The PDK used here is ASAP7 with modified .lib files: the timing, capacitance and power values were changed, while the .lef, .gds and wire RC files are unchanged. All results below are for the modified .lib, and differ from what the original PDK gives.

### config.mk
export PLATFORM = asap7
export DESIGN_NAME = rr_rank_flat
export DESIGN_NICKNAME = d
export VERILOG_FILES = /design/src/rtl/rr_rank_if.sv /design/src/rtl/rr_rank.sv /design/src/flat_wrapper.sv
export SDC_FILE = /design/constraint.sdc
export NUM_CORES = 1
export LEC_CHECK = 0
export ABC_AREA = 1
export BUFFER_PORTS_ARGS = -buffer_cell BUFx2_ASAP7_75t_R
export CORE_MARGIN = 1
export CORE_UTILIZATION = 50
export CORNER = WC
export DETAILED_ROUTE_END_ITERATION = 8
export GPL_TIMING_DRIVEN = 1
export PLACE_DENSITY = 0.67
export SYNTH_ARGS = -nofsm -noshare
export SYNTH_HDL_FRONTEND = slang
export SYNTH_SLANG_ARGS = --single-unit
export WC_NLDM_LIB_FILES = /design/modified/asap7sc7p5t_AO_RVT_SS_nldm_211120.lib /design/modified/asap7sc7p5t_INVBUF_RVT_SS_nldm_220122.lib /design/modified/asap7sc7p5t_OA_RVT_SS_nldm_211120.lib /design/modified/asap7sc7p5t_SIMPLE_RVT_SS_nldm_211120.lib /design/modified/asap7sc7p5t_SEQ_RVT_SS_nldm_220123.lib
### constraint.sdc
# times in ps, capacitances in fF
create_clock -name clk -period 770 [get_ports clk]
set_input_delay 115.5 -clock clk [delete_from_list [all_inputs] [get_ports clk]]
set_output_delay 115.5 -clock clk [all_outputs]
set_load 3 [all_outputs]
### src/rtl/rr_rank_if.sv
// Insert/remove bundle for the round-robin rank stage.
// master drives requests; slave (rr_rank) returns status and head entry.
interface rr_rank_if #(
  parameter int FLOW_ID_WIDTH = 16,
  parameter int RANK_WIDTH    = 16,
  parameter int META_WIDTH    = 16
);
  logic                     busy;
  logic                     insert;
  logic [META_WIDTH-1:0]    meta_in;
  logic [FLOW_ID_WIDTH-1:0] flowID_in;
  logic                     remove;
  logic                     valid_out;
  logic [RANK_WIDTH-1:0]    rank_out;
  logic [META_WIDTH-1:0]    meta_out;
  logic                     drop;

  modport master (
    output insert, meta_in, flowID_in, remove,
    input  busy, valid_out, rank_out, meta_out, drop
  );

  modport slave (
    input  insert, meta_in, flowID_in, remove,
    output busy, valid_out, rank_out, meta_out, drop
  );
endinterface

### src/rtl/rr_rank.sv
// Round-robin rank stage: per-flow rank = max(last+1, cur_round)
// with wrap-safe compare, two-stage pipe, show-ahead output ring.
module rr_rank #(
  parameter int FLOW_ID_WIDTH = 16,
  parameter int RANK_WIDTH    = 16,
  parameter int META_WIDTH    = 16,
  parameter int L2_NUM_FLOWS  = 4,
  parameter int L2_MAX_DEPTH  = 4
) (
  input  logic     clk,
  input  logic     rst,
  rr_rank_if.slave bus
);
  localparam int NUM_FLOWS = 1 << L2_NUM_FLOWS;
  localparam int DEPTH     = 1 << L2_MAX_DEPTH;
  localparam int CW        = L2_MAX_DEPTH + 1;
  localparam logic [CW-1:0] FULL    = CW'(DEPTH);
  localparam logic [CW-1:0] BUSY_AT = CW'(DEPTH - 2);

  typedef logic [RANK_WIDTH-1:0]   rank_t;
  typedef logic [META_WIDTH-1:0]   meta_t;
  typedef logic [L2_NUM_FLOWS-1:0] idx_t;
  typedef logic [L2_MAX_DEPTH-1:0] ptr_t;

  rank_t last_rank [NUM_FLOWS];
  rank_t cur_round;

  logic  s1_valid;
  idx_t  s1_idx;
  meta_t s1_meta;
  rank_t s1_last;

  rank_t mem_rank [DEPTH];
  meta_t mem_meta [DEPTH];
  ptr_t  head;
  ptr_t  tail;
  logic [CW-1:0] count;
  logic  drop_q;

  logic  accept;
  logic  pop;
  logic  push;
  logic  fwd;
  logic  later;
  idx_t  in_idx;
  rank_t cand;
  rank_t diff;
  rank_t s2_rank;

  logic unused_flow_bits;
  assign unused_flow_bits =
    ^bus.flowID_in[FLOW_ID_WIDTH-1:L2_NUM_FLOWS];

  assign bus.valid_out = (count != '0);
  assign bus.busy      = (count >= BUSY_AT);
  assign bus.drop      = drop_q;
  assign bus.rank_out  = bus.valid_out ? mem_rank[head] : '0;
  assign bus.meta_out  = bus.valid_out ? mem_meta[head] : '0;

  always_comb begin
    in_idx  = bus.flowID_in[L2_NUM_FLOWS-1:0];
    accept  = bus.insert && !bus.busy;
    pop     = bus.remove && bus.valid_out;
    push    = s1_valid;
    cand    = s1_last + rank_t'(1);
    // serial-number compare keeps ordering across wrap
    diff    = cand - cur_round;
    later   = (diff != '0) && !diff[RANK_WIDTH-1];
    s2_rank = later ? cand : cur_round;
    fwd     = s1_valid && (s1_idx == in_idx);
  end

  always_ff @(posedge clk) begin
    if (!rst) begin
      s1_valid  <= 1'b0;
      s1_idx    <= '0;
      s1_meta   <= '0;
      s1_last   <= '0;
      cur_round <= '0;
      head      <= '0;
      tail      <= '0;
      count     <= '0;
      drop_q    <= 1'b0;
      for (int i = 0; i < NUM_FLOWS; i++)
        last_rank[i] <= '0;
    end else begin
      s1_valid <= accept;
      if (accept) begin
        s1_idx  <= in_idx;
        s1_meta <= bus.meta_in;
        s1_last <= fwd ? s2_rank : last_rank[in_idx];
      end
      if (push) begin
        last_rank[s1_idx] <= s2_rank;
        tail <= tail + ptr_t'(1);
      end
      if (pop) begin
        head      <= head + ptr_t'(1);
        cur_round <= bus.rank_out;
      end
      count  <= count + CW'(push) - CW'(pop);
      drop_q <= bus.insert && bus.busy;
    end
  end

  always_ff @(posedge clk) begin
    if (push) begin
      mem_rank[tail] <= s2_rank;
      mem_meta[tail] <= s1_meta;
    end
  end

  no_overflow: assert property (
    @(posedge clk) disable iff (!rst)
    !(push && count == FULL)
  );
endmodule
### src/flat_wrapper.sv
// flat-port wrapper written by rule: the top's interface ports become plain ports
module rr_rank_flat 
#(
  parameter int FLOW_ID_WIDTH = 16,
  parameter int RANK_WIDTH    = 16,
  parameter int META_WIDTH    = 16,
  parameter int L2_NUM_FLOWS  = 4,
  parameter int L2_MAX_DEPTH  = 4
)
  (clk, rst, bus_insert, bus_meta_in, bus_flowID_in, bus_remove, bus_busy, bus_valid_out, bus_rank_out, bus_meta_out, bus_drop);
  rr_rank_if #(.FLOW_ID_WIDTH(FLOW_ID_WIDTH), .RANK_WIDTH(RANK_WIDTH), .META_WIDTH(META_WIDTH)) bus_i ();
  input  logic clk;
  input  logic rst;
  input wire logic [$bits(bus_i.insert)-1:0] bus_insert;
  input wire logic [$bits(bus_i.meta_in)-1:0] bus_meta_in;
  input wire logic [$bits(bus_i.flowID_in)-1:0] bus_flowID_in;
  input wire logic [$bits(bus_i.remove)-1:0] bus_remove;
  output wire logic [$bits(bus_i.busy)-1:0] bus_busy;
  output wire logic [$bits(bus_i.valid_out)-1:0] bus_valid_out;
  output wire logic [$bits(bus_i.rank_out)-1:0] bus_rank_out;
  output wire logic [$bits(bus_i.meta_out)-1:0] bus_meta_out;
  output wire logic [$bits(bus_i.drop)-1:0] bus_drop;
  assign bus_i.insert = bus_insert;
  assign bus_i.meta_in = bus_meta_in;
  assign bus_i.flowID_in = bus_flowID_in;
  assign bus_i.remove = bus_remove;
  assign bus_busy = bus_i.busy;
  assign bus_valid_out = bus_i.valid_out;
  assign bus_rank_out = bus_i.rank_out;
  assign bus_meta_out = bus_i.meta_out;
  assign bus_drop = bus_i.drop;
  rr_rank #(.FLOW_ID_WIDTH(FLOW_ID_WIDTH), .RANK_WIDTH(RANK_WIDTH), .META_WIDTH(META_WIDTH), .L2_NUM_FLOWS(L2_NUM_FLOWS), .L2_MAX_DEPTH(L2_MAX_DEPTH)) u_core (.clk(clk), .rst(rst), .bus(bus_i));
endmodule
### asap7_excerpts/config.mk
# Some lines of asap7/config.mk
# A value set with ?= is a default, which the design's own settings replace.
export DONT_USE_CELLS          = *x1p*_ASAP7* *xp*_ASAP7*
export DONT_USE_CELLS          += SDF* ICG*
export IO_PLACER_H             ?= M4
export IO_PLACER_V             ?= M5
export MIN_ROUTING_LAYER       ?= M2
export MIN_CLK_ROUTING_LAYER   ?= M4
export MAX_ROUTING_LAYER       ?= M7
### asap7_excerpts/tech.lef
# Some lines of asap7/lef/asap7_tech_1x_201209.lef
LAYER M2
  TYPE ROUTING ;
  DIRECTION HORIZONTAL ;
  WIDTH 0.018 ;
  PITCH 0.045 0.036 ;
END M2
LAYER M3
  TYPE ROUTING ;
  DIRECTION VERTICAL ;
  PITCH 0.036 ;
  WIDTH 0.018 ;
END M3
LAYER M4
  TYPE ROUTING ;
  DIRECTION HORIZONTAL ;
  PITCH 0.048 ;
  WIDTH 0.024 ;
END M4
LAYER M5
  TYPE ROUTING ;
  DIRECTION VERTICAL ;
  PITCH 0.048 ;
  WIDTH 0.024 ;
END M5
LAYER M6
  TYPE ROUTING ;
  DIRECTION HORIZONTAL ;
  PITCH 0.064 ;
  WIDTH 0.032 ;
END M6
LAYER M7
  TYPE ROUTING ;
  DIRECTION VERTICAL ;
  PITCH 0.064 ;
  WIDTH 0.032 ;
  TYPE ROUTING ;
  DIRECTION VERTICAL ;
END M7
# Some lines of asap7/lef/asap7sc7p5t_28_R_1x_220121a.lef
SITE asap7sc7p5t
  CLASS CORE ;
  SIZE 0.054 BY 0.270 ;
END asap7sc7p5t
### asap7_excerpts/setRC.tcl
# Some lines of asap7/setRC.tcl
# kohm/um and fF/um, for estimates until the routed wires are extracted.
set_layer_rc -layer M2 -resistance 4.62311E-02 -capacitance 1.84542E-01
set_layer_rc -layer M3 -resistance 3.63251E-02 -capacitance 1.53955E-01
set_layer_rc -layer M4 -resistance 2.03083E-02 -capacitance 1.89434E-01
set_layer_rc -layer M5 -resistance 1.93005E-02 -capacitance 1.71593E-01
set_layer_rc -layer M6 -resistance 1.18619E-02 -capacitance 1.76146E-01
set_layer_rc -layer M7 -resistance 1.25311E-02 -capacitance 1.47030E-01
set_wire_rc -signal -resistance 3.23151E-02 -capacitance 1.73323E-01
set_wire_rc -clock -resistance 5.13971E-02 -capacitance 1.44549E-01
### asap7_excerpts/modified/cells.lib
/* modified .lib (not the original values) */
/* Excerpt of the modified library that the flow read. It holds, for a selection of cell families,
   the type with the most instances after synthesis of run 1. It also covers part of the worst setup
   path after synthesis of run 1. Delay tables are given for some arcs of that path, cut to the rows
   and columns near its slews and loads. Where several tables fit an arc's edges, the slowest sets
   its delay; tables that set no delay on this path are left out. The other tables are samples, cut
   to their first index points. Units and nominal conditions, the same in each file, are given once.
   Everything else is left out. */
/* /design/modified/asap7sc7p5t_AO_RVT_SS_nldm_211120.lib (modified) */
library (asap7sc7p5t_AO_RVT_SS_nldm_211120) {
  delay_model : table_lookup;
  capacitive_load_unit (1,ff);
  leakage_power_unit : "1pW";
  time_unit : "1ps";
  voltage_unit : "1V";
  nom_voltage : 0.63;
  lu_table_template (delay_template_7x7_x1) {
    variable_1 : input_net_transition;
    variable_2 : total_output_net_capacitance;
  }
  power_lut_template (power_template_7x7_x1) {
    variable_1 : input_transition_time;
    variable_2 : total_output_net_capacitance;
  }
  cell (AO21x1_ASAP7_75t_R) {
    area : 0.08748;
    leakage_power () {
      value : 781.829;
    }
    pin (Y) {
      direction : output;
      function : "(A1 * A2) + (B)";
      max_capacitance : 46.08;
      internal_power () {
        related_pin : "B";
        when : "(!A1 * !A2)";
        rise_power (power_template_7x7_x1) {
          index_1 ("5, 10");
          index_2 ("0.72, 1.44, 2.88");
          values ( \
            "0.0833931, 0.0861288, 0.0882195", \
            "0.0809775, 0.083819, 0.0861072" \
          );
        }
      }
    }
    pin (A1) {
      direction : input;
      capacitance : 0.529941;
    }
    pin (A2) {
      direction : input;
      capacitance : 0.5441;
    }
    pin (B) {
      direction : input;
      capacitance : 0.545015;
    }
  }
  cell (AOI21x1_ASAP7_75t_R) {
    area : 0.11664;
    pin (Y) {
      direction : output;
      function : "(!A1 * !B) + (!A2 * !B)";
      max_capacitance : 23.04;
      timing () {
        related_pin : "B";
        timing_sense : negative_unate;
        timing_type : combinational;
        when : "(A1 * !A2)";
        cell_rise (delay_template_7x7_x1) {
          index_1 ("40, 80, 160");
          index_2 ("2.88, 5.76, 11.52");
          values ( \
            "31.8289, 46.644, 75.8749", \
            "40.9561, 56.9654, 86.1688", \
            "52.679, 74.0076, 106.262" \
          );
        }
      }
    }
    pin (A1) {
      direction : input;
      capacitance : 1.06033;
    }
    pin (A2) {
      direction : input;
      capacitance : 0.911913;
    }
    pin (B) {
      direction : input;
      capacitance : 1.09834;
    }
  }
}
/* /design/modified/asap7sc7p5t_INVBUF_RVT_SS_nldm_220122.lib (modified) */
library (asap7sc7p5t_INVBUF_RVT_SS_nldm_211120) {
  lu_table_template (delay_template_7x7_x1) {
    variable_1 : input_net_transition;
    variable_2 : total_output_net_capacitance;
  }
  cell (BUFx12f_ASAP7_75t_R) {
    area : 0.26244;
    pin (Y) {
      direction : output;
      function : "A";
      max_capacitance : 368.64;
      timing () {
        related_pin : "A";
        timing_sense : positive_unate;
        timing_type : combinational;
        cell_fall (delay_template_7x7_x1) {
          index_1 ("20, 40");
          index_2 ("5.76, 11.52");
          values ( \
            "33.1276, 37.0957", \
            "40.9319, 44.9911" \
          );
        }
      }
    }
    pin (A) {
      direction : input;
      capacitance : 2.34985;
    }
  }
  cell (BUFx2_ASAP7_75t_R) {
    area : 0.0729;
    leakage_power () {
      value : 1640.73;
    }
    pin (Y) {
      direction : output;
      function : "A";
      max_capacitance : 92.16;
    }
    pin (A) {
      direction : input;
      capacitance : 0.54702;
    }
  }
  cell (INVx1_ASAP7_75t_R) {
    area : 0.04374;
    leakage_power () {
      value : 685.943;
    }
    pin (Y) {
      direction : output;
      function : "!A";
      max_capacitance : 46.08;
      timing () {
        related_pin : "A";
        timing_sense : negative_unate;
        timing_type : combinational;
        cell_rise (delay_template_7x7_x1) {
          index_1 ("20, 40");
          index_2 ("0.72, 1.44, 2.88");
          values ( \
            "15.0579, 19.8285, 29.0224", \
            "19.966, 26.5579, 36.5367" \
          );
        }
      }
    }
    pin (A) {
      direction : input;
      capacitance : 0.659793;
    }
  }
}
/* /design/modified/asap7sc7p5t_OA_RVT_SS_nldm_211120.lib (modified) */
library (asap7sc7p5t_OA_RVT_SS_nldm_211120) {
  lu_table_template (delay_template_7x7_x1) {
    variable_1 : input_net_transition;
    variable_2 : total_output_net_capacitance;
  }
  power_lut_template (power_template_7x7_x1) {
    variable_1 : input_transition_time;
    variable_2 : total_output_net_capacitance;
  }
  cell (OAI21x1_ASAP7_75t_R) {
    area : 0.11664;
    leakage_power () {
      value : 1412.82;
    }
    pin (Y) {
      direction : output;
      function : "(!A1 * !A2) + (!B)";
      max_capacitance : 46.08;
      timing () {
        related_pin : "A2";
        timing_sense : negative_unate;
        timing_type : combinational;
        cell_rise (delay_template_7x7_x1) {
          index_1 ("5, 10, 20, 40");
          index_2 ("0.72, 1.44");
          values ( \
            "12.4646, 16.299", \
            "13.5898, 17.4263", \
            "15.6978, 19.5532", \
            "19.1033, 23.4634" \
          );
        }
      }
      internal_power () {
        related_pin : "B";
        when : "(!A1 * A2)";
        rise_power (power_template_7x7_x1) {
          index_1 ("5, 10, 20");
          index_2 ("0.72, 1.44, 2.88");
          values ( \
            "0.247297, 0.250391, 0.253107", \
            "0.242902, 0.245989, 0.250367", \
            "0.236974, 0.241133, 0.24405" \
          );
        }
      }
    }
    pin (A1) {
      direction : input;
      capacitance : 1.0488;
    }
    pin (A2) {
      direction : input;
      capacitance : 0.891854;
    }
    pin (B) {
      direction : input;
      capacitance : 1.19091;
    }
  }
}
/* /design/modified/asap7sc7p5t_SIMPLE_RVT_SS_nldm_211120.lib (modified) */
library (asap7sc7p5t_SIMPLE_RVT_SS_nldm_211120) {
  lu_table_template (delay_template_7x7_x1) {
    variable_1 : input_net_transition;
    variable_2 : total_output_net_capacitance;
  }
  cell (AND2x2_ASAP7_75t_R) {
    area : 0.08748;
    leakage_power () {
      value : 1919.69;
    }
    pin (Y) {
      direction : output;
      function : "(A * B)";
      max_capacitance : 92.16;
    }
    pin (A) {
      direction : input;
      capacitance : 0.581745;
    }
    pin (B) {
      direction : input;
      capacitance : 0.637504;
    }
  }
  cell (AND4x1_ASAP7_75t_R) {
    area : 0.10206;
    pin (Y) {
      direction : output;
      function : "(A * B * C * D)";
      max_capacitance : 46.08;
      timing () {
        related_pin : "B";
        timing_sense : positive_unate;
        timing_type : combinational;
        cell_rise (delay_template_7x7_x1) {
          index_1 ("10, 20, 40");
          index_2 ("1.44, 2.88");
          values ( \
            "39.6003, 48.512", \
            "41.438, 50.3267", \
            "45.1954, 54.0675" \
          );
        }
      }
    }
    pin (A) {
      direction : input;
      capacitance : 0.718979;
    }
    pin (B) {
      direction : input;
      capacitance : 0.664223;
    }
    pin (C) {
      direction : input;
      capacitance : 0.659502;
    }
    pin (D) {
      direction : input;
      capacitance : 0.684425;
    }
  }
  cell (MAJx2_ASAP7_75t_R) {
    area : 0.13122;
    leakage_power () {
      value : 1775.83;
    }
    pin (Y) {
      direction : output;
      function : "(A * B) + (A * C) + (B * C)";
      max_capacitance : 92.16;
      timing () {
        related_pin : "A";
        timing_sense : positive_unate;
        timing_type : combinational;
        cell_rise (delay_template_7x7_x1) {
          index_1 ("5, 10, 20");
          index_2 ("1.44, 2.88");
          values ( \
            "23.1483, 27.4476", \
            "24.2618, 28.5492", \
            "26.5957, 30.8737" \
          );
        }
      }
    }
    pin (A) {
      direction : input;
      capacitance : 0.628144;
    }
    pin (B) {
      direction : input;
      capacitance : 1.18224;
    }
    pin (C) {
      direction : input;
      capacitance : 0.997362;
    }
  }
  cell (NAND2x1_ASAP7_75t_R) {
    area : 0.08748;
    leakage_power () {
      value : 571.144;
    }
    pin (Y) {
      direction : output;
      function : "(!A) + (!B)";
      max_capacitance : 46.08;
      timing () {
        related_pin : "B";
        timing_sense : negative_unate;
        timing_type : combinational;
        cell_rise (delay_template_7x7_x1) {
          index_1 ("5, 10, 20");
          index_2 ("1.44, 2.88");
          values ( \
            "15.8889, 24.5546", \
            "17.4002, 26.0939", \
            "20.5341, 29.3175" \
          );
        }
      }
    }
    pin (A) {
      direction : input;
      capacitance : 1.01739;
    }
    pin (B) {
      direction : input;
      capacitance : 1.01689;
    }
  }
  cell (NOR2x1_ASAP7_75t_R) {
    area : 0.08748;
    leakage_power () {
      value : 797.993;
    }
    pin (Y) {
      direction : output;
      function : "(!A * !B)";
      max_capacitance : 46.08;
    }
    pin (A) {
      direction : input;
      capacitance : 1.25987;
    }
    pin (B) {
      direction : input;
      capacitance : 1.28058;
    }
  }
  cell (NOR2x2_ASAP7_75t_R) {
    area : 0.1458;
    pin (Y) {
      direction : output;
      function : "(!A * !B)";
      max_capacitance : 92.16;
      timing () {
        related_pin : "B";
        timing_sense : negative_unate;
        timing_type : combinational;
        cell_fall (delay_template_7x7_x1) {
          index_1 ("40, 80, 160");
          index_2 ("2.88, 5.76, 11.52");
          values ( \
            "22.8716, 30.0073, 42.4027", \
            "31.1193, 40.9755, 55.8493", \
            "42.8588, 56.6382, 77.2036" \
          );
        }
      }
    }
    pin (A) {
      direction : input;
      capacitance : 2.42557;
    }
    pin (B) {
      direction : input;
      capacitance : 2.58247;
    }
  }
  cell (OR3x1_ASAP7_75t_R) {
    area : 0.08748;
    leakage_power () {
      value : 853.235;
    }
    pin (Y) {
      direction : output;
      function : "(A) + (B) + (C)";
      max_capacitance : 46.08;
      timing () {
        related_pin : "A";
        timing_sense : positive_unate;
        timing_type : combinational;
        cell_rise (delay_template_7x7_x1) {
          index_1 ("5, 10, 20");
          index_2 ("0.72, 1.44, 2.88");
          values ( \
            "23.101, 28.9532, 40.1675", \
            "25.1952, 31.0763, 42.3433", \
            "29.3717, 35.2216, 46.3606" \
          );
        }
      }
    }
    pin (A) {
      direction : input;
      capacitance : 0.576638;
    }
    pin (B) {
      direction : input;
      capacitance : 0.536448;
    }
    pin (C) {
      direction : input;
      capacitance : 0.536995;
    }
  }
  cell (XOR2x2_ASAP7_75t_R) {
    area : 0.16038;
    leakage_power () {
      value : 3324.45;
    }
    pin (Y) {
      direction : output;
      function : "(A * !B) + (!A * B)";
      max_capacitance : 92.16;
      timing () {
        related_pin : "A";
        timing_sense : positive_unate;
        timing_type : combinational;
        when : "!B";
        cell_rise (delay_template_7x7_x1) {
          index_1 ("5, 10, 20");
          index_2 ("1.44, 2.88");
          values ( \
            "35.9602, 42.6069", \
            "37.5459, 44.1783", \
            "40.2773, 46.9096" \
          );
        }
      }
    }
    pin (A) {
      direction : input;
      capacitance : 1.07601;
    }
    pin (B) {
      direction : input;
      capacitance : 1.14447;
    }
  }
}
/* /design/modified/asap7sc7p5t_SEQ_RVT_SS_nldm_220123.lib (modified) */
library (asap7sc7p5t_SEQ_RVT_SS_nldm_220123) {
  lu_table_template (delay_template_7x7) {
    variable_1 : input_net_transition;
    variable_2 : total_output_net_capacitance;
  }
  power_lut_template (passive_power_template_7x1) {
    variable_1 : input_transition_time;
  }
  cell (DFFHQNx1_ASAP7_75t_R) {
    area : 0.2916;
    leakage_power () {
      value : 3022.31;
    }
    pin (QN) {
      direction : output;
      function : "IQN";
      max_capacitance : 46.08;
      timing () {
        related_pin : "CLK";
        timing_sense : non_unate;
        timing_type : rising_edge;
        cell_fall (delay_template_7x7) {
          index_1 ("5, 10");
          index_2 ("2.88, 5.76");
          values ( \
            "84.0063, 101.713", \
            "85.7005, 103.412" \
          );
        }
      }
    }
    pin (CLK) {
      direction : input;
      capacitance : 0.611894;
      internal_power () {
        when : "(!D * !QN)";
        fall_power (passive_power_template_7x1) {
          index_1 ("5, 10");
          values ( \
            "0.550588, 0.548023" \
          );
        }
      }
    }
    pin (D) {
      direction : input;
      capacitance : 0.718875;
    }
    ff (IQN,IQNN) {
      clocked_on : "CLK";
      next_state : "!D";
    }
  }
}
Results with the modified .lib:
# [Yosys cells after proc, flatten, opt, wreduce, memory -nomap -nowiden]
# Memories as Yosys holds them, arrays and structs flattened. A register that Yosys moved wholly into a read port is not among the register bits.
# Cells that the tools add are included.
[totals] regBits=51 latchBits=0 ram_bits=768 romBits=0 input_bits=36 output_inout_bits=35 elab_cells=43 n_memories=3
[mem_list] memory="u_core.last_rank" words=16 width=16 rd=1 rd_ports_with_merged_regs=1 write_ports=16 line="rr_rank.sv:25" rtl="rank_t last_rank [NUM_FLOWS];"
[mem_list] memory="u_core.mem_meta" words=16 width=16 rd=1 rd_ports_with_merged_regs=1 write_ports=1 line="rr_rank.sv:34" rtl="meta_t mem_meta [DEPTH];"
[mem_list] memory="u_core.mem_rank" words=16 width=16 rd=1 rd_ports_with_merged_regs=1 write_ports=1 line="rr_rank.sv:33" rtl="rank_t mem_rank [DEPTH];"
[op_classes] n_addsub=6 multipliers=0 div=0 n_lt_le_gt_ge=1 eq_ne=0 n_shift=0 mux=15 bitwise=0 reduce_logical=10
[ops] operator="16-bit 2-to-1 mux" count=4
[ops] operator="4-bit 2-to-1 mux" count=5
[ops] operator="16-bit by 1-bit adder with 16-bit output, second input constant" count=1
[ops] operator="16-bit nonzero test" count=1
[ops] operator="16-bit OR reduction" count=1
[ops] operator="16-bit subtractor" count=1
[ops] operator="4-bit by 1-bit adder with 4-bit output, second input constant" count=2
[ops] operator="1-bit 2-to-1 mux" count=6
[ops] operator="5-bit by 1-bit adder with 5-bit output" count=1
[ops] operator="5-bit by 4-bit greater-or-equal comparator with 1-bit output, second input constant" count=1
[ops] operator="5-bit nonzero test" count=1
[ops] operator="5-bit by 1-bit subtractor with 5-bit output" count=1
[ops] operator="1-bit logical AND" count=4
[ops] operator="1-bit logical NOT" count=3

# [Depth between registers and ports, before layout]
# Gate-level depths: netlist of run 1.
[depth] depth_word=6 ltp_mapped=22 mapped_depth_nobuf=19

# [Least setup slack after synthesis of run 1]
# No wires, ideal clock.
[synth_path] kind="flip-flop to flip-flop" startpoint="register u_core.s1_last[5] (read register of u_core.last_rank)" endpoint="memory u_core.last_rank[2][9] (netlist name)" setup_ps=27.8 arrival_ps=749.0 required_ps=742.2 slack_ps=-6.8 stages_incl_launch_ff=19 path_buffers=3 synth_period_minus_slack_ps=776.8 cell_sequence="DFFHQNx1 > NOR2x2 > AND3x1 > BUFx6f > AND4x1 > NAND3x1 > AND2x4 > NAND2x1 > NAND2x1 > INVx1 > AOI21x1 > AOI211x1 > NOR2x2 > AOI21x1 > BUFx12f > NAND2x2 > AND2x4 > BUFx12f > OAI21x1"
[synth_rtl] item="start: declaration" line="rr_rank.sv:31" rtl="rank_t s1_last;"
[synth_rtl] item="end: declaration" line="rr_rank.sv:25"

# [Worst setup path after layout of run 1]
[layout_path] startpoint="register u_core.s1_last[0] (read register of u_core.last_rank)" endpoint="memory u_core.mem_rank[14][8] (netlist name)"
[layout_via] elab_chain_len=5 word_cells_on_any_way=6 cone_classes="add/sub: 2; mux: 1; reduce/logical: 3"
[layout_rtl] item="16-bit by 1-bit adder with 16-bit output (*)" line="rr_rank.sv:65" rtl="cand = s1_last + rank_t'(1);"
[layout_rtl] item="16-bit subtractor" line="rr_rank.sv:67" rtl="diff = cand - cur_round;"
[layout_rtl] item="16-bit nonzero test / 1-bit logical NOT (equally long branches)" line="rr_rank.sv:68" rtl="later = (diff != '0) && !diff[RANK_WIDTH-1];"
[layout_rtl] item="1-bit logical AND" line="rr_rank.sv:68"
[layout_rtl] item="16-bit 2-to-1 mux (*)" line="rr_rank.sv:69" rtl="s2_rank = later ? cand : cur_round;"
[layout_rtl] item="end: declaration" line="rr_rank.sv:33"
# Every way passes the cells marked *; elsewhere a longest branch is shown, timed or not.

# [Use of the excerpt's cells after synthesis of run 1]
[synth_cells_by_type] cell="AO21x1" count=949 area_um2=83.019
[synth_cells_by_type] cell="DFFHQNx1" count=839 area_um2=244.652
[synth_cells_by_type] cell="AOI21x1" count=526 area_um2=61.353
[synth_cells_by_type] cell="NOR2x1" count=378 area_um2=33.067
[synth_cells_by_type] cell="BUFx2" count=372 area_um2=27.119
[synth_cells_by_type] cell="OR3x1" count=345 area_um2=30.181
[synth_cells_by_type] cell="OAI21x1" count=328 area_um2=38.258
[synth_cells_by_type] cell="AND2x2" count=284 area_um2=24.844
[synth_cells_by_type] cell="INVx1" count=182 area_um2=7.961
[synth_cells_by_type] cell="NAND2x1" count=69 area_um2=6.036
[synth_cells_by_type] cell="BUFx12f" count=35 area_um2=9.185
[synth_cells_by_type] cell="XOR2x2" count=8 area_um2=1.283
[synth_cells_by_type] cell="MAJx2" count=6 area_um2=0.787
[synth_cells_by_type] cell="NOR2x2" count=4 area_um2=0.583
[synth_cells_by_type] cell="AND4x1" count=2 area_um2=0.204
[synth_cells_by_type] cell="other types (20)" count=296 area_um2=36.829
[synth_cells_by_type] cell="total" count=4623 area_um2=605.362

# [Cell delays on the worst setup path before layout of run 1]
# No wires, ideal clock.
[synth_path_start] kind="flip-flop to flip-flop" launch_clock_arrival_ps=0.0
[synth_path_arcs] cell="DFFHQNx1" arc="CLK->QN" edge_in_out="rise->fall" in_slew_ps=0.0 load_cap_fF=4.91 cell_delay_ps=94.8
[synth_path_arcs] cell="NOR2x2" arc="A->Y" edge_in_out="fall->rise" in_slew_ps=68.6 load_cap_fF=6.40 cell_delay_ps=40.0
[synth_path_arcs] cell="AND3x1" arc="A->Y" edge_in_out="rise->rise" in_slew_ps=53.8 load_cap_fF=1.21 cell_delay_ps=40.0
[synth_path_arcs] cell="BUFx6f" arc="A->Y" edge_in_out="rise->rise" in_slew_ps=22.4 load_cap_fF=10.03 cell_delay_ps=40.6
[synth_path_arcs] cell="AND4x1" arc="B->Y" edge_in_out="rise->rise" in_slew_ps=34.1 load_cap_fF=2.87 cell_delay_ps=52.9
[synth_path_arcs] cell="NAND3x1" arc="A->Y" edge_in_out="rise->fall" in_slew_ps=42.9 load_cap_fF=5.80 cell_delay_ps=40.6
[synth_path_arcs] cell="AND2x4" arc="B->Y" edge_in_out="fall->fall" in_slew_ps=58.5 load_cap_fF=5.22 cell_delay_ps=39.1
[synth_path_arcs] cell="NAND2x1" arc="B->Y" edge_in_out="fall->rise" in_slew_ps=17.7 load_cap_fF=2.85 cell_delay_ps=28.4
[synth_path_arcs] cell="NAND2x1" arc="B->Y" edge_in_out="rise->fall" in_slew_ps=50.3 load_cap_fF=1.59 cell_delay_ps=23.3
[synth_path_arcs] cell="INVx1" arc="A->Y" edge_in_out="fall->rise" in_slew_ps=26.3 load_cap_fF=2.20 cell_delay_ps=26.9
[synth_path_arcs] cell="AOI21x1" arc="B->Y" edge_in_out="rise->fall" in_slew_ps=37.1 load_cap_fF=1.85 cell_delay_ps=19.5
[synth_path_arcs] cell="AOI211x1" arc="A2->Y" edge_in_out="fall->rise" in_slew_ps=24.4 load_cap_fF=2.58 cell_delay_ps=33.6
[synth_path_arcs] cell="NOR2x2" arc="B->Y" edge_in_out="rise->fall" in_slew_ps=54.9 load_cap_fF=7.96 cell_delay_ps=39.2
[synth_path_arcs] cell="AOI21x1" arc="B->Y" edge_in_out="fall->rise" in_slew_ps=45.0 load_cap_fF=8.45 cell_delay_ps=61.6
[synth_path_arcs] cell="BUFx12f" arc="A->Y" edge_in_out="rise->rise" in_slew_ps=103.7 load_cap_fF=21.02 cell_delay_ps=63.9
[synth_path_arcs] cell="NAND2x2" arc="B->Y" edge_in_out="rise->fall" in_slew_ps=40.2 load_cap_fF=2.24 cell_delay_ps=19.0
[synth_path_arcs] cell="AND2x4" arc="B->Y" edge_in_out="fall->fall" in_slew_ps=20.8 load_cap_fF=8.83 cell_delay_ps=33.6
[synth_path_arcs] cell="BUFx12f" arc="A->Y" edge_in_out="fall->fall" in_slew_ps=23.9 load_cap_fF=9.02 cell_delay_ps=36.9
[synth_path_arcs] cell="OAI21x1" arc="A2->Y" edge_in_out="fall->rise" in_slew_ps=18.1 load_cap_fF=0.72 cell_delay_ps=15.3
[synth_path_end] arrival_ps=749.0 required_ps=742.2 slack_ps=-6.8

Results with the modified .lib:
==> metrics, run 1 <==
status complete, but fails checks; violated checks negative setup slack; Worst Setup SP u_core.s1_last[0]$_SDFFE_PN0P_; Max Root-Sink Buffers 3; Die Area roughly 0.0014 mm2; sequential fraction of the synthesis area 40.4%; Final ANT Viol Nets 0; max-slew violations 0; WL/cell 2.94 um; Die Y 36.8 um; Tmin final 790 ps; CTS tree done; Critical Path Fanout Max 12; Mapped Area between 600 and 700 um2; Finish-stage setup viols 264; all-layer global routing usage between 10% and 20%; maxcap violations 0; # diodes 0; clk sinks 839; most common cell after layout, fill and taps aside AO21x1; GRT busiest layer M2; Final Worst Setup Slack -20.1 ps; worst hold path class in2reg; Final GP Congestion roughly 0.57; startpoint class of the critical path flip-flop; Arr. time, crit path 944 ps; YS warnings 1; detailed placement HPWL approximately 8.6 mm; VDD IR max between 0.002 and 0.003 V; final-stage net count 4685; syn_area_per_cell between 0.1 and 0.15 um2; IO buf count 58; Seq cells post-synth 839; drt total wl 14.7 mm; ys async rst share 0%; unrepaired setup endpoints after global routing true; critical path class reg2reg; Post-Route Utilization 54.2%; FMAX 1270 MHz; Post-synth top flop DFFHQNx1; M2 Use GR a little under a third; Routed M3 length 7.39 mm; vias in the first global route ~37000; M4 WL post-DR 1.50 mm; Layout area overhead 7.40%; Leak Pwr 6840 nW; I/O pin cnt 71; share of layout cells above drive strength 1 20.4%; M4 GRT Util 2.47%; dpl cells a little under 5000; post-DR vias/cell 8.44; Final Power 3.77 mW; fin cells 5009; TritonCTS buffer count 50; DRT M2 WL 5.61 mm; Mapped Cells between 4000 and 5000; relative slew slack 11.6%; M3 usage in global routing 26.4%; htree depth 2; Root Driver BUFx8; clk slew on worst S/H paths 38 ps; GRT overflow 0; launch point of the worst hold path bus_meta_in[9]; row cnt roughly 130; Initial Util 50.4%; critical path required time 924 ps; most frequent cells in the layout AO21x1 (949), DFFHQNx1 (835), AOI21x1 (526), NOR2x1 (378), OR3x1 (345); largest net degree at the start of global routing about 150; final hold viol count 0; Crit. End Element flip-flop; Cell Pwr Density between 5000 and 6000 mW/mm2; Skew-Pair Late Insertion Delay ~190 ps; # DRC 0; Pre-Repair DR Iteration Count 6; pre-CTS setup slack -13.8 ps; die width 36.8 um; Final period util 103%; Post-Syn Nets between 4000 and 5000; global-route wire length before repair roughly 21 mm; Worst Skew approximately 26 ps; worst slew pin tran about 280 ps; initial DRC count 920; reg2reg start u_core.s1_last[0]$_SDFFE_PN0P_; core area approximately 0.0012 mm2; routed vias 42270; Yosys cell types 35
[layer usage]
| metal | part of all wire (%) | vias to the layer above |
|---|---|---|
| M2 | 38 | 23873 |
| M4 | 10 | 178 |
| M1 | - | 15845 |
| M6 | 0.0068 | 0 |
| M3 | 50 | 2372 |
| M5 | 1.4 | 2 |
| M7 | 0 | - |
[final timing paths]
check	endpoint	slack, ps	depth (start not counted)
hold reg to reg	flip-flop	80	1
setup / recovery	u_core.mem_rank[14][8]$_DFFE_PP_	-20	19
setup reg to reg	u_core.mem_rank[14][8]$_DFFE_PP_	-20	19
hold / removal	u_core.s1_meta[9]$_SDFFE_PN0P_	17	4
[worst max-delay path, stage by stage, from the launching register on]
cell      delay (ps)
DFFHQNx1         108
NOR2x2            51
AND2x2            49
NAND2x2           33
AOI21x1           22
INVx1             24
NAND2x1           26
OAI21x1           28
NAND2x1           22
OAI21x1           39
BUFx3             46
NAND2x1           13
AOI21x1           23
OAI21x1           16
AOI211x1          32
BUFx6f            53
OAI21x1           20
AND2x2            49
BUFx6f            58
AOI21x1           19
[report_power, final]
part           switching [mW]  leakage, nW  internal, mW
Combinational           0.895         4040         0.593
Clock                   0.463          394         0.303
Sequential             0.0728         2410          1.44
Total                    1.43         6840          2.33
[synthesized netlist by cell type (all sizes together) (6+ instances only)]
master,instances,share of area (%)
AND2,304,4.6
OA21,86,1.4
OR3,345,5.0
BUF,413,6.1
XOR2,8,0.21
AOI21,526,10
AOI211,11,0.32
DFFHQN,839,40
AO31,18,0.69
MAJ,6,0.13
AO32,17,0.33
NAND3,20,0.59
AND3,76,1.1
AO21,949,14
AOI22,17,0.41
INV,185,1.3
NAND2,85,1.4
OAI21,328,6.3
NOR2,382,5.6
[layout make-up]
type / count / area, um2
inverter: 185 / 8.53
timing repair buffer: 379 / 47.8
fill: 6002 / 550
timing repair inverter: 2 / 0.204
clock inverter: 20 / 3.34
sequential: 839 / 245
tap: 321 / 9.36
clock buffer: 73 / 18.9
multi-input combinational: 3190 / 317
[cells by family (layout without fill, tap and decap cells)]
family,Yosys count,count (layout),synth area share (%)
and+or+nand+nor,1215,1219,18.3
xor gates and xnor gates,9,9,0.238
AOI/OAI and AO/OA,1954,1954,33.4
buffers and inverters,598,659,7.46
adders and majority gates,8,8,0.197
DFF,839,839,40.4
[flip-flops by register name (all words and copies together) (netlist names), named ones only]
signal            count
u_core.mem_rank     256
u_core.s1_last       16
u_core.count          5
u_core.cur_round     16
u_core.push           1
u_core.mem_meta     256
u_core.s1_idx         4
u_core.last_rank    256
u_core.head           4
u_core.tail           4
u_core.bus.drop       1
u_core.s1_meta       16
[stage by stage]
step           setup TNS, ps  hold WS [ps]  instance area, um2
4_1_cts                -1728          4.94                 646
3_3_place_gp            -245          78.9                 605
5_1_grt               -13470         0.914                 650
2_1_floorplan              0          76.7                 606
3_5_place_dp            -611          80.6                 605
6_report               -2085          17.5                 650
[what timing repair did]
item / CTS / global route
setup buffers: 38 / 4
endpoints found under the setup margin: 496 / 534
endpoints found under the hold margin: 19 / 0
gates resized for setup: 204 / 33
gates cloned: 23 / 12
hold buffers: 36 / 0
pin swaps: 30 / 16
Power figures use the tool's default switching activity.
==> run 2, diff against run 1 <==
- ABC_AREA: 1 -> default
Results with the modified .lib:
==> run 2 against run 1 <==
Against the previous run: the flow still finishes with violations (negative setup slack); clock power shrank 2%; total power grew 1.7%; fmax shrank 23%; final cell count grew 8.3%; worst setup slack lost 230 ps; clock skew is essentially flat; worst hold slack lost 0.23 ps; utilization shrank 1.2 points; register-to-register slack lost 230 ps; largest power group is now combinational logic; highest routed layer is now M7.
==> metrics, run 2 <==
CP most frequent cell OR5x1; design area 654 um2 (+0.63%); YS warnings 1 (unchanged); Final GP Congestion 0.597 (+4.2%); die width 37.2 um (+1.1%); Root Driver BUFx8; drt total wl 16.3 mm (+10%); routed vias 45959 (+8.7%); # DRC 0 (unchanged); fill count 6340 (+5.6%); Pre-Repair DR Iteration Count 7 (+1); Crit. End Element flip-flop; hold endpoint u_core.s1_meta[14]$_SDFFE_PN0P_; clk sinks 839 (unchanged); Leak Pwr 7110 nW (+3.9%); IO buf count 58 (unchanged); Slowest Stage Delay on Critical Path 92 ps (-16 ps); clk slew on worst S/H paths 35 ps (-3 ps); Initial Util 50.2% (-0.24 points); launch point of the worst hold path bus_meta_in[14]; CP Cell Sequence OR2x6, XNOR2x2, INVx2, FAx1, OR2x2, OA211x2, OR3x1, XNOR2x1, OR5x1, OR5x1, OR5x1, OA31x2, BUFx6f, AND2x4, BUFx6f, OR3x1, OA21x2; Finish-stage setup viols 560 (+110%); I/O pin cnt 71 (unchanged); row cnt 130 (+1.6%); most frequent cell after synthesis DFFHQNx1; all-layer global routing usage 13.4% (+0.77 points); # diodes 0 (unchanged); Critical Path Fanout Max 8 (-4); hold_ws 17.2 ps (-0.234 ps); Arr. time, crit path 1191 ps (+248 ps); most common cell after layout, fill and taps aside DFFHQNx1; VDD IR max 0.00369 V (+44%); Final Worst Setup Slack -251 ps (-230 ps); GRT overflow 0 (unchanged); Max Root-Sink Buffers 3 (unchanged); largest net degree at the start of global routing 110 (-27%); CTS tree done; CP max stage cell OR5x1; violated checks negative setup slack; synth top area cells DFFHQNx1 (39%), NAND2x1 (9.1%), OA211x2 (8.0%), AND3x1 (7.1%), OA21x2 (6.4%); final-stage net count 5097 (+8.8%); FMAX 980 MHz (-23%); ys async rst share 0% (unchanged); hold depth 3 (-1); Seq cells post-synth 839 (unchanged); syn_area_per_cell 0.122 um2 (-7.0%); Cell Pwr Density 5860 mW/mm2 (+1.0%); placed cell area 622 um2 (+2.8%); Die Y 37.2 um (+1.1%); most frequent cells after synthesis DFFHQNx1 (839), NAND2x1 (641), INVx1 (575); maxcap violations 0 (unchanged); post-synth top area cell DFFHQNx1; status complete, but fails checks; startpoint class of the critical path flip-flop; share of layout cells above drive strength 1 30.1% (+9.7 points); initial DRC count 1182 (+28%); core area 0.00123 mm2 (+2.8%); Final ANT Viol Nets 0 (unchanged); Worst Skew 25.6 ps (-0.0431 ps); Skew-Pair Late Insertion Delay 189 ps (-5 ps); critical path required time 941 ps (+17 ps); critical path class reg2reg; Final period util 133% (+30 points); Post-Syn Nets 5126 (+10%); Mapped Area 619 um2 (+2.3%); final hold viol count 0 (unchanged); Worst R2R Setup Slack -251 ps (-230 ps); max-slew violations 0 (unchanged); R2R depth 17 (-2); most frequent cells in the layout DFFHQNx1 (835), NAND2x1 (640), INVx1 (567), AND3x1 (506), OA211x2 (425); sequential fraction of the synthesis area 39.5% (-0.92 points); worst slew pin tran 297 ps (+13.8 ps); detailed placement HPWL 9.58 mm (+12%); post-DR vias/cell 8.47 (+0.37%); WL/cell 3.00 um (+2.0%); vias in the first global route 38402 (+5.0%); top flop regs u_core.last_rank x256, u_core.mem_meta x256, u_core.mem_rank x256; RR Endpoint u_core.mem_rank[7][5]$_DFFE_PP_; Tmin final 1021 ps (+230 ps); Mapped Cells 5088 (+10%); htree depth 2 (unchanged); relative slew slack 7.26% (-4.3 points); Yosys cell types 42 (+20%); global-route wire length before repair 23.1 mm (+7.9%); Synth top area share 39.5% (-0.92 points); reg2reg start u_core.s1_last[1]$_SDFFE_PN0P_; Die Area 0.00138 mm2 (+2.2%); Post-Route Utilization 53.0% (-1.2 points); Post-synth top flop DFFHQNx1; worst hold path class in2reg; TritonCTS buffer count 49 (-2.0%); unrepaired setup endpoints after global routing true; Layout area overhead 5.62%
[run 2: kinds of logic (layout without fill, tap and decap cells)]
group / count (synthesis) / count (layout) / share of synthesized area, %
adder cells (fa/ha/maj): 8 / 8 / 0.193
AO/OA/AOI/OAI: 1444 / 1445 / 24.8
flip-flops: 839 / 839 / 39.5
AND/OR/NAND/NOR: 1663 / 1694 / 23.8
buffers and inverters: 1076 / 1056 / 10.2
XOR/XNOR: 58 / 58 / 1.51
[run 2: report_power, final]
group	switching [mW]	internal [mW]
clock	0.464	0.287
combinational	0.862	0.707
sequential	0.0760	1.43
[run 2: area by class of cell]
cell class | instances | area (um2) | share of cell area (%)
multi-input combinational | 3205 | 318 | 48.6
sequential | 839 | 245 | 37.4
timing repair buffer | 389 | 35.7 | 5.46
inverter | 575 | 25.3 | 3.87
clock buffer | 63 | 17.8 | 2.72
tap | 326 | 9.51 | 1.45
clock inverter | 29 | 2.90 | 0.443
[run 2: worst max-delay path: cells and delay by family, from the launching register on]
family	cells	cell delay (ps)
and+or+nand+nor	8	533
buffers and inverters	3	106
xor gates and xnor gates	2	108
DFF	1	83
AOI/OAI and AO/OA	3	129
adders and majority gates	1	39
[run 2: through the flow]
stage | instances | worst slack, ps | setup TNS, ps | power, mW
after floorplan | 5088 | -239 | -105113 | 2.72
after global placement | 5257 | -229 | -107050 | 2.97
after detailed placement | 5257 | -238 | -111991 | 2.97
after CTS | 5414 | -246 | -116034 | 3.79
after global routing | 5426 | -267 | -129459 | 3.92
final | 5426 | -251 | -119657 | 3.83
[run 2: worst max path at each step]
stage / cells past startpoint / end / start
floorplan: 18 / u_core.mem_rank[2][3]$_DFFE_PP_ / u_core.s1_last[1]$_SDFFE_PN0P_
global placement: 17 / u_core.mem_rank[7][5]$_DFFE_PP_ / u_core.s1_last[0]$_SDFFE_PN0P_
detailed placement: 18 / u_core.mem_rank[7][5]$_DFFE_PP_ / u_core.s1_last[0]$_SDFFE_PN0P_
CTS: 17 / u_core.mem_rank[7][5]$_DFFE_PP_ / u_core.s1_last[1]$_SDFFE_PN0P_
global route: 17 / u_core.mem_rank[7][5]$_DFFE_PP_ / u_core.s1_last[0]$_SDFFE_PN0P_
finish: 17 / u_core.mem_rank[7][5]$_DFFE_PP_ / u_core.s1_last[1]$_SDFFE_PN0P_
[run 2: timing repair]
item / 4_1_cts / 5_1_grt
setup buffers: 6 / 2
endpoints found under the setup margin: 560 / 560
gates cloned: 29 / 6
pin swaps: 62 / 16
hold buffers: 30 / 4
endpoints found under the hold margin: 23 / 4
gates resized for setup: 60 / 24
[run 2: routing by layer]
metal | up-vias | GRT usage (%) | part of all wire, % | wire (um)
M1 | 17034 | - | - | -
M5 | 8 | 1.92 | 2.1 | 336
M3 | 3039 | 27.6 | 49 | 7930
M6 | 2 | 0 | 0.068 | 11
M2 | 25602 | 32.5 | 37 | 6090
M4 | 274 | 2.85 | 12 | 1900
M7 | - | 0 | 0.0061 | 1
==> run 3, diff against run 2 <==
- BUFFER_PORTS_ARGS: -buffer_cell BUFx2_ASAP7_75t_R -> default
- DONT_BUFFER_PORTS: default -> 1
- PLACE_DENSITY: 0.67 -> 0.66
Results with the modified .lib:
==> run 3 against run 2 <==
Against the previous run: the run ends with max-slew violations, negative setup slack unresolved; clock power up 0.5%; sequential share of layout area up 0.24 points; global-route usage barely moved; total power down 1.9%; utilization fell by 0.34 points; worst setup slack worse by 2.3 ps; die area unchanged; critical path depth is the same; critical endpoint is now u_core.mem_rank[7][6]$_DFFE_PP_.
==> metrics, run 3 (same netlist as run 2, synthesis figures left out) <==
Cell Pwr Density 5780 mW/mm2 (-1.3%); Pre-Repair DR Iteration Count 4 (-3); Post-Route Utilization 52.7% (-0.34 points); worst hold path class in2reg; crit path to u_core.mem_rank[7][6]$_DFFE_PP_; I/O pin cnt 71 (unchanged); all-layer global routing usage 13.4% (+0.017 points); Arr. time, crit path 1190 ps (-2 ps); Root Driver BUFx8; pre-CTS setup slack -255 ps (-17.1 ps); Routed M3 length 7.89 mm (-0.39%); DRT M2 WL 6.08 mm (-0.23%); critical path class reg2reg; initial DRC count 1222 (+3.4%); hold_ws 11.9 ps (-5.35 ps); die width 37.2 um (unchanged); IO buf count 0 (-100%); share of layout cells above drive strength 1 29.2% (-0.88 points); reg2reg start u_core.s1_last[0]$_SDFFE_PN0P_; Initial Util 50.2% (unchanged); design area 650 um2 (-0.63%); Leak Pwr 7040 nW (-0.94%); Worst R2R Setup Slack -253 ps (-2 ps); Crit. End Element flip-flop; WL/cell 3.04 um (+1.5%); row cnt 130 (unchanged); global-route wire length before repair 23.0 mm (-0.49%); maxcap violations 0 (unchanged); launch point of the worst hold path bus_insert; clk slew on worst S/H paths 33 ps (-2 ps); M4 WL post-DR 2.02 mm (+6.7%); most common cell after layout, fill and taps aside DFFHQNx1; GRT overflow 0 (unchanged); RR Endpoint u_core.mem_rank[7][6]$_DFFE_PP_; largest net degree at the start of global routing 257 (+130%); Skew-Pair Late Insertion Delay 185 ps (-5 ps); R2R depth 17 (unchanged); startpoint class of the critical path flip-flop; most frequent cells in the layout DFFHQNx1 (835), NAND2x1 (640), INVx1 (567), AND3x1 (506), OA211x2 (425); placed cell area 617 um2 (-0.88%); # DRC 0 (unchanged); detailed placement HPWL 9.22 mm (-3.7%); status complete, but fails checks; Max Root-Sink Buffers 3 (unchanged); vias in the first global route 38252 (-0.39%); Finish-stage setup viols 559 (-0.18%); critical path required time 937 ps (-4 ps); Final period util 133% (+0.30 points); Tmin final 1023 ps (+2.29 ps); # diodes 0 (unchanged); Final Worst Setup Slack -253 ps (-2.29 ps); final-stage net count 5032 (-1.3%); Critical Path Fanout Max 8 (unchanged); worst slew pin tran 633 ps (+337 ps); max-slew violations 202 (+202); unrepaired setup endpoints after global routing true; post-DR vias/cell 8.54 (+0.84%); routed vias 45791 (-0.37%); Final GP Congestion 0.569 (-4.6%); violated checks max-slew violations, negative setup slack; relative slew slack -98.0% (-110 points); Worst Skew 21.0 ps (-4.61 ps); core area 0.00123 mm2 (unchanged); Worst Setup SP u_core.s1_last[0]$_SDFFE_PN0P_; VDD IR max 0.00338 V (-8.3%); TritonCTS buffer count 50 (+2.0%); final hold viol count 0 (unchanged); htree depth 2 (unchanged); top flop regs u_core.last_rank x256, u_core.mem_meta x256, u_core.mem_rank x256; CTS tree done; FMAX 978 MHz (-0.22%); Layout area overhead 4.95%; Die Y 37.2 um (unchanged); Setup TNS -122104 ps (-2447 ps); Die Area 0.00138 mm2 (unchanged); Final ANT Viol Nets 0 (unchanged); drt total wl 16.3 mm (+0.33%); clk sinks 839 (unchanged)
## run 3: changes by cell type in the layout (fill, tap and decap cells not counted), moves of 3 or more
cell	before	now
BUFx2	271	226
INVx3	11	16
BUFx24	0	6
INVx4	11	3
BUFx10	15	19
BUFx4f	3	0
BUFx6f	43	38
OR2x6	41	31
## run 3: how the worst min path moves through the flow
stage | to | cells past startpoint
global route | u_core.s1_last[8]$_SDFFE_PN0P_ | 3
detailed placement | u_core.mem_meta[10][10]$_DFFE_PP_ | 1
CTS | u_core.s1_meta[6]$_SDFFE_PN0P_ | 3
global placement | u_core.mem_meta[10][8]$_DFFE_PP_ | 1
finish | u_core.s1_idx[0]$_SDFFE_PN0P_ | 3
floorplan | u_core.mem_meta[10][0]$_DFFE_PP_ | 1
## run 3: power by group
part           leakage, nW  internal, mW  switching (mW)
Sequential            2310          1.43          0.0745
Combinational         4350         0.661           0.830
Clock                  387         0.302           0.452
Total                 7040          2.39            1.36
## run 3: layer usage
layer,share of wire (%),global-route usage [%]
M7,0,0
M6,0.049,0
M5,1.9,1.99
M4,12,2.88
M3,48,27.7
M2,37,32.4
## run 3: cell type report
type | instances | area (um2)
sequential | 839 | 245
clock inverter | 21 | 2.20
timing repair buffer | 334 | 32.8
tap | 326 | 9.51
fill | 6309 | 584
clock buffer | 72 | 19.2
inverter | 575 | 25.3
multi-input combinational | 3194 | 316
## run 3: stage by stage
step                      instances  total power, mW
after global routing           5361             3.85
final                          5361             3.76
after floorplan                5088             2.72
after CTS                      5335             3.69
after global placement         5174             2.91
after detailed placement       5174             2.92
## run 3: what timing repair did
action,in CTS,in global routing
hold buffers,50,4
pin swaps,37,28
endpoints found under the hold margin,26,4
resized for setup,35,29
cloned,15,11
setup endpoints to repair,560,560
setup buffers,3,8
## run 3: worst max-delay path, stage by stage (launching register included)
cell and delay, ps:
DFFHQNx1 89, OR2x6 57, BUFx2 41, AOI22x1 26, FAx1 45, OR2x2 58, OA211x2 47, OR3x1 79
XNOR2x1 48, OR5x1 97, OR5x1 80, OR5x1 84, OA31x2 51, BUFx6f 50, AND2x4 36, BUFx6f 34
OR3x1 52, OA21x2 26
